## src/rtl/multi_cycle_control_pkg.sv

```systemverilog
// ============================================================================
// Module  : multi_cycle_control_pkg
// Purpose : Shared CPU definitions: FSM state encoding, opcode constants,
//           ALU_OP codes and the instruction class produced by opcode_decode.
// Revision: 1.0 - initial release
// ============================================================================
`default_nettype none

package multi_cycle_control_pkg;

    typedef enum logic [3:0] {
        S_FETCH     = 4'd0,
        S_DECODE    = 4'd1,
        S_EXEC_R    = 4'd2,
        S_EXEC_ADDR = 4'd3,
        S_MEM_RD    = 4'd4,
        S_MEM_WR    = 4'd5,
        S_WB_R      = 4'd6,
        S_WB_LD     = 4'd7,
        S_BR_CBZ    = 4'd8,
        S_BR_B      = 4'd9,
        S_HALT      = 4'd10
    } state_e;

    typedef enum logic [2:0] {
        CLS_R       = 3'd0,
        CLS_LD      = 3'd1,
        CLS_ST      = 3'd2,
        CLS_CBZ     = 3'd3,
        CLS_B       = 3'd4,
        CLS_ILLEGAL = 3'd5
    } op_class_e;

    localparam logic [1:0]  c_alu_add    = 2'b00;
    localparam logic [1:0]  c_alu_pass_b = 2'b01;
    localparam logic [1:0]  c_alu_funct  = 2'b10;

    localparam logic [10:0] c_op_add  = 11'b10001011000;
    localparam logic [10:0] c_op_sub  = 11'b11001011000;
    localparam logic [10:0] c_op_and  = 11'b10001010000;
    localparam logic [10:0] c_op_orr  = 11'b10101010000;
    localparam logic [10:0] c_op_ldur = 11'b11111000010;
    localparam logic [10:0] c_op_stur = 11'b11111000000;
    localparam logic [7:0]  c_op_cbz  = 8'b10110100;
    localparam logic [5:0]  c_op_b    = 6'b000101;

endpackage

`default_nettype wire

```

## src/rtl/multi_cycle_control_opcode_decode.sv

```systemverilog
// ============================================================================
// Module  : opcode_decode
// Purpose : Purely combinational classifier of a 32-bit instruction word.
// Revision: 1.0 - initial release
// ============================================================================
`default_nettype none

module opcode_decode
    import multi_cycle_control_pkg::*;
(
    input  logic [31:0] i_instruction,
    output op_class_e   o_class
);

    logic [10:0] w_op11;
    logic        w_unused;

    assign w_op11   = i_instruction[31:21];
    // Operand fields are irrelevant to classification.
    assign w_unused = ^i_instruction[20:0];

    always_comb begin
        o_class = CLS_ILLEGAL;
        if ((w_op11 == c_op_add) || (w_op11 == c_op_sub) ||
            (w_op11 == c_op_and) || (w_op11 == c_op_orr)) begin
            o_class = CLS_R;
        end else if (w_op11 == c_op_ldur) begin
            o_class = CLS_LD;
        end else if (w_op11 == c_op_stur) begin
            o_class = CLS_ST;
        end else if (i_instruction[31:24] == c_op_cbz) begin
            o_class = CLS_CBZ;
        end else if (i_instruction[31:26] == c_op_b) begin
            o_class = CLS_B;
        end
    end

endmodule

`default_nettype wire

```

## src/rtl/multi_cycle_control.sv

```systemverilog
// ============================================================================
// Module  : multi_cycle_control
// Purpose : Multi-cycle CPU control FSM generating datapath strobes per state.
// Revision: 1.0 - initial release
// ============================================================================
`default_nettype none

module multi_cycle_control
    import multi_cycle_control_pkg::*;
#(
    parameter bit HALT_ON_ILLEGAL = 1'b1
) (
    input  logic        clk,
    input  logic        rst,
    input  logic [31:0] instruction,
    input  logic        imem_ready,
    input  logic        mem_ready,
    input  logic        ZERO_FLAG,
    output logic        IR_WRITE,
    output logic        PC_WRITE,
    output logic        PC_SRC,
    output logic        REG2LOC,
    output logic        ALU_SRC,
    output logic        MEM2REG,
    output logic        REG_WRITE,
    output logic        MEM_READ,
    output logic        MEM_WRITE,
    output logic [1:0]  ALU_OP,
    output logic [3:0]  state,
    output logic        inst_done,
    output logic        halted
);

    state_e    r_state_q;
    state_e    w_state_d;
    op_class_e w_class;

    opcode_decode u_opcode_decode (
        .i_instruction (instruction),
        .o_class       (w_class)
    );

    always_ff @(posedge clk or posedge rst) begin
        if (rst) begin
            r_state_q <= S_FETCH;
        end else begin
            r_state_q <= w_state_d;
        end
    end

    assign state = r_state_q;

    // Outputs are gated by rst so that even FETCH's IR_WRITE drops while in reset.
    always_comb begin
        w_state_d = r_state_q;
        IR_WRITE  = 1'b0;
        PC_WRITE  = 1'b0;
        PC_SRC    = 1'b0;
        REG2LOC   = 1'b0;
        ALU_SRC   = 1'b0;
        MEM2REG   = 1'b0;
        REG_WRITE = 1'b0;
        MEM_READ  = 1'b0;
        MEM_WRITE = 1'b0;
        ALU_OP    = c_alu_add;
        inst_done = 1'b0;
        halted    = 1'b0;
        if (!rst) begin
            case (r_state_q)
                S_FETCH: begin
                    IR_WRITE = imem_ready;
                    if (imem_ready) w_state_d = S_DECODE;
                end
                S_DECODE: begin
                    case (w_class)
                        CLS_R:   w_state_d = S_EXEC_R;
                        CLS_LD,
                        CLS_ST:  w_state_d = S_EXEC_ADDR;
                        CLS_CBZ: w_state_d = S_BR_CBZ;
                        CLS_B:   w_state_d = S_BR_B;
                        default: begin
                            if (HALT_ON_ILLEGAL) begin
                                w_state_d = S_HALT;
                            end else begin
                                PC_WRITE  = 1'b1;
                                inst_done = 1'b1;
                                w_state_d = S_FETCH;
                            end
                        end
                    endcase
                end
                S_EXEC_R: begin
                    ALU_OP    = c_alu_funct;
                    w_state_d = S_WB_R;
                end
                S_WB_R: begin
                    ALU_OP    = c_alu_funct;
                    REG_WRITE = 1'b1;
                    PC_WRITE  = 1'b1;
                    inst_done = 1'b1;
                    w_state_d = S_FETCH;
                end
                S_EXEC_ADDR: begin
                    ALU_SRC   = 1'b1;
                    REG2LOC   = 1'b1;
                    w_state_d = (w_class == CLS_LD) ? S_MEM_RD : S_MEM_WR;
                end
                S_MEM_RD: begin
                    MEM_READ = 1'b1;
                    ALU_SRC  = 1'b1;
                    if (mem_ready) w_state_d = S_WB_LD;
                end
                S_WB_LD: begin
                    REG_WRITE = 1'b1;
                    MEM2REG   = 1'b1;
                    PC_WRITE  = 1'b1;
                    inst_done = 1'b1;
                    w_state_d = S_FETCH;
                end
                S_MEM_WR: begin
                    MEM_WRITE = 1'b1;
                    REG2LOC   = 1'b1;
                    ALU_SRC   = 1'b1;
                    if (mem_ready) begin
                        PC_WRITE  = 1'b1;
                        inst_done = 1'b1;
                        w_state_d = S_FETCH;
                    end
                end
                S_BR_CBZ: begin
                    REG2LOC   = 1'b1;
                    ALU_OP    = c_alu_pass_b;
                    PC_WRITE  = 1'b1;
                    PC_SRC    = ZERO_FLAG;
                    inst_done = 1'b1;
                    w_state_d = S_FETCH;
                end
                S_BR_B: begin
                    PC_WRITE  = 1'b1;
                    PC_SRC    = 1'b1;
                    inst_done = 1'b1;
                    w_state_d = S_FETCH;
                end
                S_HALT: begin
                    halted = 1'b1;
                end
                default: begin
                    w_state_d = S_FETCH;
                end
            endcase
        end
    end

endmodule

`default_nettype wire
```

## config.mk

```make
export PLATFORM = asap7
export DESIGN_NAME = multi_cycle_control
export DESIGN_NICKNAME = d
export VERILOG_FILES = /design/src/rtl/multi_cycle_control_pkg.sv /design/src/rtl/multi_cycle_control_opcode_decode.sv /design/src/rtl/multi_cycle_control.sv
export SDC_FILE = /design/constraint.sdc
export NUM_CORES = 1
export LEC_CHECK = 0
export BUFFER_PORTS_ARGS = -buffer_cell BUFx2_ASAP7_75t_R
export CORE_MARGIN = 1
export CORE_UTILIZATION = 46
export CORNER = WC
export CTS_BUF_LIST = BUFx8_ASAP7_75t_R
export CTS_CLUSTER_DIAMETER = 10
export DETAILED_ROUTE_END_ITERATION = 8
export PLACE_DENSITY = 0.92
export SLEW_MARGIN = 5
export SYNTH_ARGS = -nofsm -noshare
export SYNTH_HDL_FRONTEND = slang
export SYNTH_SLANG_ARGS = --single-unit
```

## constraint.sdc

```tcl
# times in ps, capacitances in fF
create_clock -name clk -period 640 [get_ports clk]
set_input_delay 32 -clock clk [delete_from_list [all_inputs] [get_ports clk]]
set_output_delay 32 -clock clk [all_outputs]
set_load 0.5 [all_outputs]
```

==> impl_summary.md, run 1 <==
Synthesis
For this run, the number of Yosys warnings is 1. The post-synthesis adder-cell area fraction is 0%. Each instance of the synthesized netlist takes up on average ~0.10 µm².

The share of the synthesized area in compound gates (AO/OA/AOI/OAI) is a little over a fifth. In the synthesized netlist the dominant register cell turns out to be DFFASRHQNx1. The cell area that synthesis handed to floorplanning was 8.938 µm². The number of flip-flops and latches in the synthesized netlist is 4.

Of the total synthesized cell area, the portion taken by XOR and XNOR cells is 0%. The netlist uses 28 different library cells. By area, the combinational part of the netlist is dominated by simple AND/OR/NAND/NOR gates. Of the total synthesized cell area, the portion taken by AND, OR, NAND and NOR gates is between 40% and 50%. The share of the yosys chip area belonging to registers is 16.97%. After synthesis, the share of flip-flops with an asynchronous set or reset is 100.0%. The gate count after technology mapping is a little under 90.

Route
The iteration count of the initial detailed-routing pass is 4. The DRC violation count after routing is 0. The post-detailed-route wirelength per cell is 1.437 µm. The detail route stage leaves a number of antenna-violating nets equal to 0. The detailed-routing wirelength on M2 is 72 µm. The routed length on M3 is about 110 µm. The post-detailed-routing wire length is roughly 220 µm. The routed layout has just under 900 vias. The post-detailed-route via-to-cell ratio is just under 6.

The M4 wirelength from detailed routing is ~24 µm. The number of design-rule violations left by the first detailed-router iteration is 24.

Outcome
The flow ran to the end, and the final reports show no timing, DRC or antenna violations.

Run
The number of violations of the max-capacitance limit is 0.

Cells and area
After filler insertion, the fill cell instance count of the layout stands at between 100 and 150. The repair_antennas step left the layout with diodes totalling 0. The library cells used most frequently in the layout, excluding fill and tap cells, are 32 x BUFx2, 13 x INVx1, 8 x AND2x2, 6 x AND3x1, 6 x AO21x1. From synthesis to final layout, the design area changed by 37.68%. The post-route netlist has roughly 45% of its cells at a drive strength greater than 1. The count of nets after finishing is about 160. The most common cell after layout, fill and taps aside is BUFx2. The number of flip-flops in the largest register is 4.

The area occupied by multi-input gates is between 6 and 7 µm². Across the whole layout, storage elements account for approximately 1.5 µm².

Worst setup path
The worst setup path startpoint is state[2]. Grouping stages by cell kind, the critical path spends the most delay in simple AND/OR/NAND/NOR gates. The signal on the critical path passes through INVx3 -> AND2x2 -> AND3x1 -> AND2x2 -> OR3x1 -> BUFx2. The maximum cell stage delay along the critical path is 136 ps. The critical path contains buffers and inverters numbering 2 combined. The data arrival time of the worst path is around 420 ps.

The origin of the critical flop-to-flop path is state[3]. Counting stages on the worst path, the most repeated cell is AND2x2. The worst setup path is launched from a register. The cell with the largest stage delay on the worst path is DFFASRHQNx1.

STA classifies the critical path endpoint as an output port. The worst endpoint required time is around 600 ps. The highest fanout seen on the critical path is 10.

The critical path start-end classification is register to output port.

Floorplanning
The height of the die is between 6 and 7 µm. The die is approximately 6.4 µm wide. The count of boundary I/O pins is 54. The die covers ~41 µm². The standard cell core area is between 15 and 20 µm². The initial core utilization is a little under half. After floorplanning, the core was divided into 16 placement rows.

Power and ir drop
In this run the static leakage power is 144.2 nW. Dividing total power by cell area gives a power density of ~6400 nW/µm². The worst-case IR drop observed on VDD is between 2 and 2.5 mV.

STA
The share of the clock period used by the worst path after layout is a little under three quarters. Counting I/O delays and the setup requirement, the final critical path takes approximately 460 ps. After routing, the total negative slack on setup checks comes to 0 ps.

The maximum frequency from static timing analysis is between 2000 and 2500 MHz. For the pin with the worst max-slew slack, the measured transition is roughly 140 ps. The worst clock skew on the final layout is a little over 0.7 ps. Setup repair after global routing left no endpoint under its margin. In this run the tightest slew margin relative to its limit is between 50% and 60%. The final hold violation count came to 0. The number of max-slew violations in the final report is 0.

The worst hold slack across all endpoints is ~20 ps. Setup violations remaining at the end of the flow were counted as 0.

Place
The placed wire-length estimate is 182.6 µm. The placer congestion estimate is roughly 0.52. In this run the tool buffered the top-level ports with 32 buffer cells.

Clock network
The quantity of gates resized following cts is 0. The worst-case clock buffer depth is 2. At the later pin of the worst-skew pair, clock insertion delay measures 57 ps. The library cell used as clock root buffer is BUFx8.

CTS built an H-tree with a depth of 1. The number of setup buffers added after CTS is 0. The number of clock buffers inserted by TritonCTS is 3. The number of hold-repair buffers added at the cts stage is 0. Counting every sink on the clock net gives 4.

The clock-pin slew reported for the worst setup and hold paths after clock tree synthesis is between 10 and 15 ps. TritonCTS built the clock tree.

Global route
The global-route wire length before repair is 379 µm. Entering global routing, the biggest net connects 14 pins. The number of global-route vias before repair is roughly 900. Global routing finished with a remaining overflow of 0. Across every metal layer, demand over resource in global routing totals 7.019%.

Worst hold path
In this run the worst hold path is classified as primary input to asynchronous set/reset pin.
through the flow:
step | utilization, % | cells | power, mW | area, µm² | setup slack [ps]
after global routing | 65.12 | 151 | 0.08207 | 12.31 | 163.5
after floorplan | - | 90 | 0.05638 | 9.069 | 271.7
after detailed placement | 62.35 | 148 | 0.06317 | 11.78 | 208.1
after CTS | 65.12 | 151 | 0.07827 | 12.31 | 182.7
final | 65.12 | 151 | 0.07836 | 12.31 | 183.1
after global placement | 62.35 | 148 | 0.06259 | 11.78 | 209.9
cell type report:
class / count / area share (%)
tie cells: 4 / 1.422
repair buffers: 32 / 18.96
multi-input cells: 60 / 49.17
inverters: 16 / 6.280
flip-flops and latches: 4 / 12.32
clock buffers: 3 / 4.265
well taps: 32 / 7.583
synthesized netlist by cell type (all sizes together) (2+ instances only):
cell type / n / area, µm²
OR3: 6 / 0.5686
AND2: 8 / 0.6998
AOI21: 2 / 0.2333
OA21: 3 / 0.3062
AO21: 6 / 0.5249
OR5: 2 / 0.2333
NOR2: 2 / 0.1750
BUF: 6 / 0.5540
NAND2: 4 / 0.3499
OA211: 3 / 0.3499
AND3: 6 / 0.5249
INV: 16 / 0.7727
DFFASRHQN: 4 / 1.516
OR4: 6 / 0.6269
AND4: 5 / 0.5103
NOR3: 2 / 0.3208
power breakdown:
group          internal (mW)  total (mW)  switching [mW]
Clock                 0.0123      0.0150         0.00260
Sequential           0.00982      0.0182         0.00834
Combinational         0.0242      0.0452          0.0209
Total                 0.0464      0.0784          0.0318
per-layer routing:
metal	vias up	part of all wire, %	global-route usage (%)
M7	-	0	0
M6	0	0	0
M5	0	6.9	4.289
M4	17	11	2.551
M3	60	48	13.58
M2	449	33	14.03
M1	369	-	-
worst register-to-register path, stage delays in order (launching register included):
cell and delay (ps):
DFFASRHQNx1 138, INVx1 70, OR4x1 73, AND4x1 42, OA211x2 62, AO221x1 47
path summary, 6_finish.rpt:
| path | to | slack, ps | depth (start not counted) |
|---|---|---|---|
| setup / recovery | inst_done | 183 | 6 |
| hold / removal | state[1] | 20 | 2 |
| setup reg to reg | state[1] | 199 | 5 |
| hold reg to reg | state[2] | 157 | 1 |
| max in group asynchronous | state[3] | 586 | 2 |
| min in group clk | state[0] | 65 | 3 |
logic make-up (layout without fill, tap and decap cells):
family | count (synthesis) | in the layout
simple gates | 42 | 42
compound gates | 18 | 18
flops | 4 | 4
buf+inv | 22 | 51
other cells | 1 | 4
(Power assumes the default switching activity.)
==> inputs of run 2 (changes only) <==
ABC_AREA = 1   (was not set)
CORE_ASPECT_RATIO = 1.4   (was not set)
CORE_UTILIZATION = 47   (was 46)
PLACE_DENSITY = 0.87   (was 0.92)
clock period = 440 ps   (was 640 ps; I/O delays follow)
==> run 2 against run 1 <==
Compared with the run above:
- setup slack got worse by 170 ps
- via count rose by 8.4%
- wire length increased by 6.0%
- first-iteration DRC count is 63% lower
- sequential share of layout area is 2.6 points lower
- highest routed layer unchanged
- design area rose by 27%
==> impl_summary.md, run 2 <==
Outcome
The run finished with clean final reports.

Synthesis
The synthesis warning total is 1 (unchanged). The share of the yosys chip area belonging to registers came to 12.47% (-4.5 points). The number of distinct standard cells referenced by the synthesized netlist is 28 (unchanged). The share of async-settable or async-resettable flops after synthesis is 100.0% (unchanged).

The biggest area contributor in the post-synthesis netlist is DFFASRHQNx1. The gate count after technology mapping is 112 (+29%). The dominant synthesized flop cell is DFFASRHQNx1. By area the synthesized netlist is led by DFFASRHQNx1 12%, NOR2x1 12%, NAND2x1 10%. The number of flip-flops and latches in the synthesized netlist is 4 (unchanged). In the post-synthesis netlist, the cell with the most instances is NOR2x1. The commonest cells after synthesis are 16 x NOR2x1, 14 x NAND2x1, 11 x AND3x1, 11 x INVx1, 9 x AOI21x1.

The average cell area after synthesis is 0.1086 µm² (+5.7%). The post-synth design cell area came to 12.16 µm² (+36%). The area share of the largest cell type after synthesis is 12.47% (-4.5 points).

Clock network
The clock-pin slew reported for the worst setup and hold paths after clock tree synthesis is 13 ps (about the same). The clock insertion delay at the later pin of the skew report is 57 ps (about the same). The TritonCTS clock tree is done. The H-tree level count was 1 (unchanged).

The quantity of gates resized following cts is 0 (unchanged). The number of clock sinks came to 4 (unchanged). The library cell used as clock root buffer is BUFx8.

The number of clock buffers inserted by TritonCTS is 3 (unchanged). The worst-case clock buffer depth is 2 (unchanged).

Cells and area
The ratio of cells with drive above 1 in the final layout is 42.57% (-2.8 points). The fill cell total of the finished layout is 154 (+31%). The library cells used most frequently in the layout, excluding fill and tap cells, are 35 x BUFx2, 16 x NOR2x1, 14 x NAND2x1, 11 x INVx1, 11 x AND3x1.

The number of flip-flops in the largest register came to 4 (unchanged). The count of nets after finishing is 187 (+18%). The synthesis-to-layout area growth is 28.65%.

The most common cell after layout, fill and taps aside is BUFx2. The count of inserted antenna diode cells is 0 (unchanged).

Route
The post-detailed-route via-to-cell ratio is 5.105 (-14%). The DRC violation count after routing is 0 (unchanged). The via count of the routed design is 970 (+8.4%).

The post-detailed-routing wire length is 230 µm (+6.0%). The iteration count of the initial detailed-routing pass is 3 (-1). The number of design-rule violations left by the first detailed-router iteration is 9 (-63%). The number of antenna-violating nets in the routed design is 0 (unchanged).

The post-detailed-route wirelength per cell was 1.211 µm (-16%).

Floorplanning
The initial core utilization is 50.27% (+3.0 points). The count of standard-cell rows was 21 (+5). The height of the die came to 8.017 µm (+25%).

The overall die width is 6.298 µm (-1.7%). The count of boundary I/O pins is 54 (unchanged). The full die area is 50.49 µm² (+23%). The standard cell core area is 24.19 µm² (+28%).

Global route
The overflow left after global routing was 0 (unchanged). The maximum number of pins on one net before global-route repair was 12 (-2). The global-route wire length before repair came to 405 µm (+6.9%). The total track usage is 5.921% (-1.1 points). The number of global-route vias before repair is 1,007 (+14%).

STA
The worst-margin pin slew is 159.6 ps (+20.27 ps). The worst max-slew margin expressed relative to the limit is 50.12% (-6.3 points). The worst clock skew on the final layout is 0.6694 ps (-0.04914 ps). The final-layout setup total negative slack was 0 ps (unchanged).

In the finished design, the share of the clock period the worst path needs comes to 96.14%. The number of max-slew violations in the final report is 0 (unchanged). Setup repair after global routing left no endpoint under its margin. The setup slack of the critical path after layout was 16.98 ps (-166.1 ps). The final hold violation count is 0 (unchanged).

The number of failing setup endpoints in the final timing report is 0 (unchanged). Timing would allow up to 2364 MHz. The worst path in the final design needs a cycle of between 400 and 500 ps, including I/O delays and setup.

Place
The placed wire-length estimate is 212 µm (+16%). The count of port buffers added during placement came to 32 (unchanged). The worst-case setup slack after placement is 65.45 ps (-142.7 ps).

The placer congestion estimate is 0.5025 (-2.4%).

Worst setup path
The worst setup path is of the register to output port kind. The category of the worst setup path capture point is an output port. The cell with the largest stage delay on the worst path is DFFASRHQNx1. The critical path goes through NOR2x1 -> AND3x1 -> OR2x2 -> AO21x2 -> BUFx2. The maximum cell stage delay along the critical path is 147 ps (+11 ps). The cell family contributing the most delay on the critical path is flip-flops. The buffers plus inverters on the worst setup path is 1 (-1).

The highest fanout seen on the critical path is 10 (unchanged). In this run the critical register-to-register path is launched from state[1]. The data arrival time of the worst path came to 401 ps (-24 ps).

In this run the critical register-to-register path is captured at state[3]. The worst reg2reg path depth is 6 (+1). The slack of the worst reg-to-reg path was 63 ps (-137 ps). The element type at the critical path start is a register. The worst endpoint required time is 418 ps (-190 ps).

Power and ir drop
The static leakage is 184.6 nW (+28%). The power per standard cell area is 8508 nW/µm² (+34%). The worst vdd rail ir drop is 4.715 mV (+110%).

Run
The number of violations of the max-capacitance limit is 0 (unchanged).

Worst hold path
The class of the worst hold path is primary input to asynchronous set/reset pin.
[run 2: through the flow]
| step | util (%) | total power [mW] | area [µm²] | hold slack (ps) | cells |
|---|---|---|---|---|---|
| 6_report | 64.68 | 0.1331 | 15.64 | 17.38 | 190 |
| 5_1_grt | 64.68 | 0.1387 | 15.64 | 21.90 | 190 |
| 4_1_cts | 64.01 | 0.1320 | 15.48 | 17.36 | 188 |
| 3_5_place_dp | 61.54 | 0.1098 | 14.89 | 50.84 | 184 |
| 3_3_place_gp | 61.54 | 0.1090 | 14.89 | 49.67 | 184 |
| 2_1_floorplan | - | 0.1034 | 12.29 | 6.833 | 115 |
[run 2: worst register-to-register path: stages (launching register included)]
cell	delay, ps
DFFASRHQNx1	148
AND3x4	84
NAND2x2	22
NAND2x1	25
NOR2x1	29
NAND2x1	19
OAI21x1	18
[run 2: final cells by class]
cell class                      instances  area (µm²)  area share (%)
Multi-Input combinational cell         84       8.515           54.43
Timing Repair Buffer                   36       2.639           16.87
Sequential cell                         4       1.516           9.692
Tap cell                               42       1.225           7.829
Inverter                               17       1.050           6.710
Clock buffer                            3      0.5249           3.355
Tie cell                                4      0.1750           1.118
[run 2: repair_timing]
action | CTS | global route
hold buffers | 1 | 0
hold endpoints to repair | 4 | 0
setup endpoints to repair | 0 | 1
setup buffers | 0 | 2
[run 2: power breakdown]
group          internal, mW  switching [mW]
Clock                0.0180         0.00367
Sequential           0.0146          0.0121
Combinational        0.0409          0.0438
Total                0.0734          0.0595
[run 2: cell families (layout without fill, tap and decap cells)]
logic type             after synthesis  in the layout  share of synthesized area [%]
flip-flops                           4              4                          12.47
other                                1              4                         0.3597
AND/OR/NAND/NOR                     67             67                          54.32
AO/OA/AOI/OAI                       17             17                          15.71
buffers and inverters               23             56                          17.15
[run 2: how the worst max path moves through the flow]
stage / startpoint / endpoint / slack, ps / cells after the start
floorplan: state[2] / inst_done / 94 / 6
global placement: state[3] / REG2LOC / 68 / 5
detailed placement: state[1] / state[3] / 65 / 6
CTS: state[3] / REG2LOC / 5 / 5
global route: state[1] / PC_WRITE / 8 / 5
finish: state[1] / PC_WRITE / 17 / 5
[run 2: routing by layer]
layer | global-route usage [%] | wire length, µm
M7 | 0 | 0
M4 | 1.698 | 17
M5 | 1.868 | 6
M3 | 14.40 | 128
M6 | 0 | 0
M2 | 10.20 | 79
==> inputs of run 3 (changes only) <==
==> constraint.sdc (replaced) <==
# times in ps, capacitances in fF
create_clock -name clk -period 440 [get_ports clk]
set_input_delay 44 -clock clk [delete_from_list [all_inputs] [get_ports clk]]
set_output_delay 44 -clock clk [all_outputs]
set_load 0.5 [all_outputs]
==> run 3 against run 2 <==
Compared with the run above:
- setup slack lost 4.8 ps
- hold slack lost 5.1 ps
- critical path type unchanged
- critical endpoint is now REG2LOC
- via count shrank 1.3%
==> impl_summary.md, run 3 (synthesis results as in run 2) <==
Power and ir drop
The static leakage is 186.7 nW (+1.2%). The net switching power figure is 0.06133 mW (+3.0%). The total power of the final layout is 0.1371 mW (+3.0%). The switching portion of total power is 44.73% (about the same).

The worst vdd rail ir drop is 5.154 mV (+9.3%). The combinational cell fraction of total power came to 68.2% (+4.5 points). The cell-internal power is 0.07560 mW (+3.0%). The portion of total power attributed to the clock network is 16.0% (-0.3 points). The power per standard cell area was 8691 nW/µm² (+2.2%). The sequential power share came to 15.8% (-4.2 points).

Worst setup path
The data arrival time of the worst path is 384 ps (-17 ps). The critical path goes through BUFx2 -> NAND2x1 -> OR3x1 -> NOR2x1 -> OR3x1 -> BUFx2. The maximum cell stage delay along the critical path is 81 ps (-67 ps). The worst endpoint required time is 396 ps (-22 ps). The critical path start-end classification is register to output port. The element type at the critical path start is a register. The highest fanout seen on the critical path came to 8 (-2). The buffers plus inverters on the worst setup path is 2 (+1). The category of the worst setup path capture point is an output port. The largest delay contributor family on the critical path is simple AND/OR/NAND/NOR gates. The cell with the largest stage delay on the worst path is DFFASRHQNx1.

STA
The worst-margin pin slew is 165.3 ps (+5.674 ps). The final critical delay including setup and external delays is 427.9 ps (+4.841 ps). The number of max-slew violations in the final report is 0 (unchanged). The final-layout setup total negative slack is 0 ps (unchanged).

The setup slack of the critical path after layout was 12.14 ps (-4.841 ps). The worst clock skew on the final layout is 1.222 ps (+0.5521 ps). The final hold violation count is 0 (unchanged). The number of failing setup endpoints in the final timing report came to 0 (unchanged). The worst max-slew margin expressed relative to the limit is 48.34% (-1.8 points). The share of the clock period used by the worst path after layout is 97.24% (+1.1 points).

The maximum frequency from static timing analysis came to 2337 MHz (-1.1%). Setup repair after global routing left no endpoint under its margin.

Clock network
TritonCTS built the clock tree. The H-tree level count is 1 (unchanged). The number of clock sinks is 4 (unchanged). Clock tree synthesis selected as its root buffer the cell BUFx8. The clock insertion delay at the later pin of the skew report is 57 ps (about the same). The number of clock buffers inserted by TritonCTS is 3 (unchanged). The worst-case clock buffer depth is 2 (unchanged). The clock-pin slew reported for the worst setup and hold paths after clock tree synthesis came to 13 ps (about the same).

Place
The count of port buffers added during placement was 32 (unchanged). The worst-case setup slack after placement was 58.95 ps (-6.497 ps). The placed wire-length estimate was 212.6 µm (+0.28%). The placer congestion estimate was 0.5024 (about the same). The post-place instance area is 14.96 µm² (+0.49%).

Route
The number of antenna-violating nets in the routed design is 0 (unchanged). The DRC violation count after routing is 0 (unchanged). The post-detailed-route via-to-cell ratio was 5.010 (-1.9%). The via count of the routed design is 957 (-1.3%). The post-detailed-routing wire length is 237 µm (+3.0%). The number of design-rule violations left by the first detailed-router iteration is 16 (+7).

The post-detailed-route wirelength per cell is 1.241 µm (+2.5%). The iteration count of the initial detailed-routing pass is 3 (unchanged).

Cells and area
Leaving out fill and tap cells, the most frequent cell in the layout is BUFx2. The library cells used most frequently in the layout, excluding fill and tap cells, are 36 x BUFx2, 16 x NOR2x1, 14 x NAND2x1, 11 x INVx1, 11 x AND3x1. The post-layout utilization of the core was 65.22% (+0.54 points). The ratio of cells with drive above 1 in the final layout is 42.95% (+0.39 points). Compared with the post-synthesis result, the final layout area differs by 29.73%.

The area of all placed cells without fillers came to 15.78 µm² (+0.84%). The count of inserted antenna diode cells is 0 (unchanged). The number of flip-flops in the largest register came to 4 (unchanged). The fill cell total of the finished layout is 143 (-7.1%).

The count of nets after finishing came to 188 (+0.53%).

Global route
The number of global-route vias before repair is 1,059 (+5.2%). The global-route wire length before repair was 433 µm (+6.9%). The total track usage is 6.425% (+0.50 points). The maximum number of pins on one net before global-route repair is 12 (unchanged). The overflow left after global routing is 0 (unchanged).

Floorplanning
The full die area is 50.49 µm² (unchanged). The count of standard-cell rows is 21 (unchanged). The overall die width is 6.298 µm (unchanged). The count of boundary I/O pins is 54 (unchanged). The standard cell core area is 24.19 µm² (unchanged). The height of the die is 8.017 µm (unchanged). The initial core utilization is 50.27% (unchanged).

Outcome
The flow ran to the end, and the final reports show no timing, DRC or antenna violations.

Worst hold path
The path class of the tightest hold or removal check is primary input to asynchronous set/reset pin.

Run
The number of violations of the max-capacitance limit is 0 (unchanged).
==> run 3: cell count changes in the layout (fill, tap and decap cells not counted), sizes merged <==
| cell | change |
|---|---|
| BUF | +1 |
==> run 3: final timing paths <==
check | slack [ps] | startpoint | depth (start not counted) | end
worst max-delay path | 12 | state[3] | 6 | REG2LOC
worst min-delay path | 12 | rst | 2 | state[2]
worst max register to register | 63 | state[0] | 7 | state[3]
worst min register to register | 141 | state[2] | 3 | state[2]
max in group asynchronous | 406 | rst | 2 | state[1]
min in group clk | 54 | instruction[29] | 5 | state[3]
==> run 3: layer usage <==
metal	up-vias	GRT usage, %	wire, µm
M6	0	0	0
M3	44	14.76	128
M5	0	2.275	6
M4	7	2.425	19
M1	424	-	-
M2	482	11.36	81
M7	-	0	0
==> run 3: metrics by stage <==
stage                     hold slack, ps  std cells
after floorplan                    28.83        115
after global routing               13.55        191
after CTS                          11.98        190
final                              12.26        191
after detailed placement           72.42        185
after global placement             71.52        185
==> run 3: power by group through the flow <==
stage / sequential, mW / combinational [mW] / clock, mW
floorplan: 0.0193 / 0.0841 / 0
global placement: 0.0259 / 0.0840 / 0
detailed placement: 0.0259 / 0.0852 / 0
CTS: 0.0236 / 0.0898 / 0.0222
global route: 0.0220 / 0.0988 / 0.0229
finish: 0.0217 / 0.0935 / 0.0219
==> run 3: cell type report <==
class                   instances  area (µm²)  share of cell area [%]
tie cells                       4      0.1750                   1.109
repair buffers                 37       2.770                   17.56
multi-input cells              84       8.515                   53.97
well taps                      42       1.225                   7.763
flip-flops and latches          4       1.516                   9.612
inverters                      17       1.050                   6.654
clock buffers                   3      0.5249                   3.327
==> run 3: timing repair <==
| item | CTS | global route |
|---|---|---|
| endpoints found under the setup margin | 3 | 3 |
| resized for setup | 0 | 0 |
| pin swaps | 0 | 0 |
| hold buffers | 0 | 0 |
| cloned | 0 | 0 |
| setup buffers | 2 | 1 |
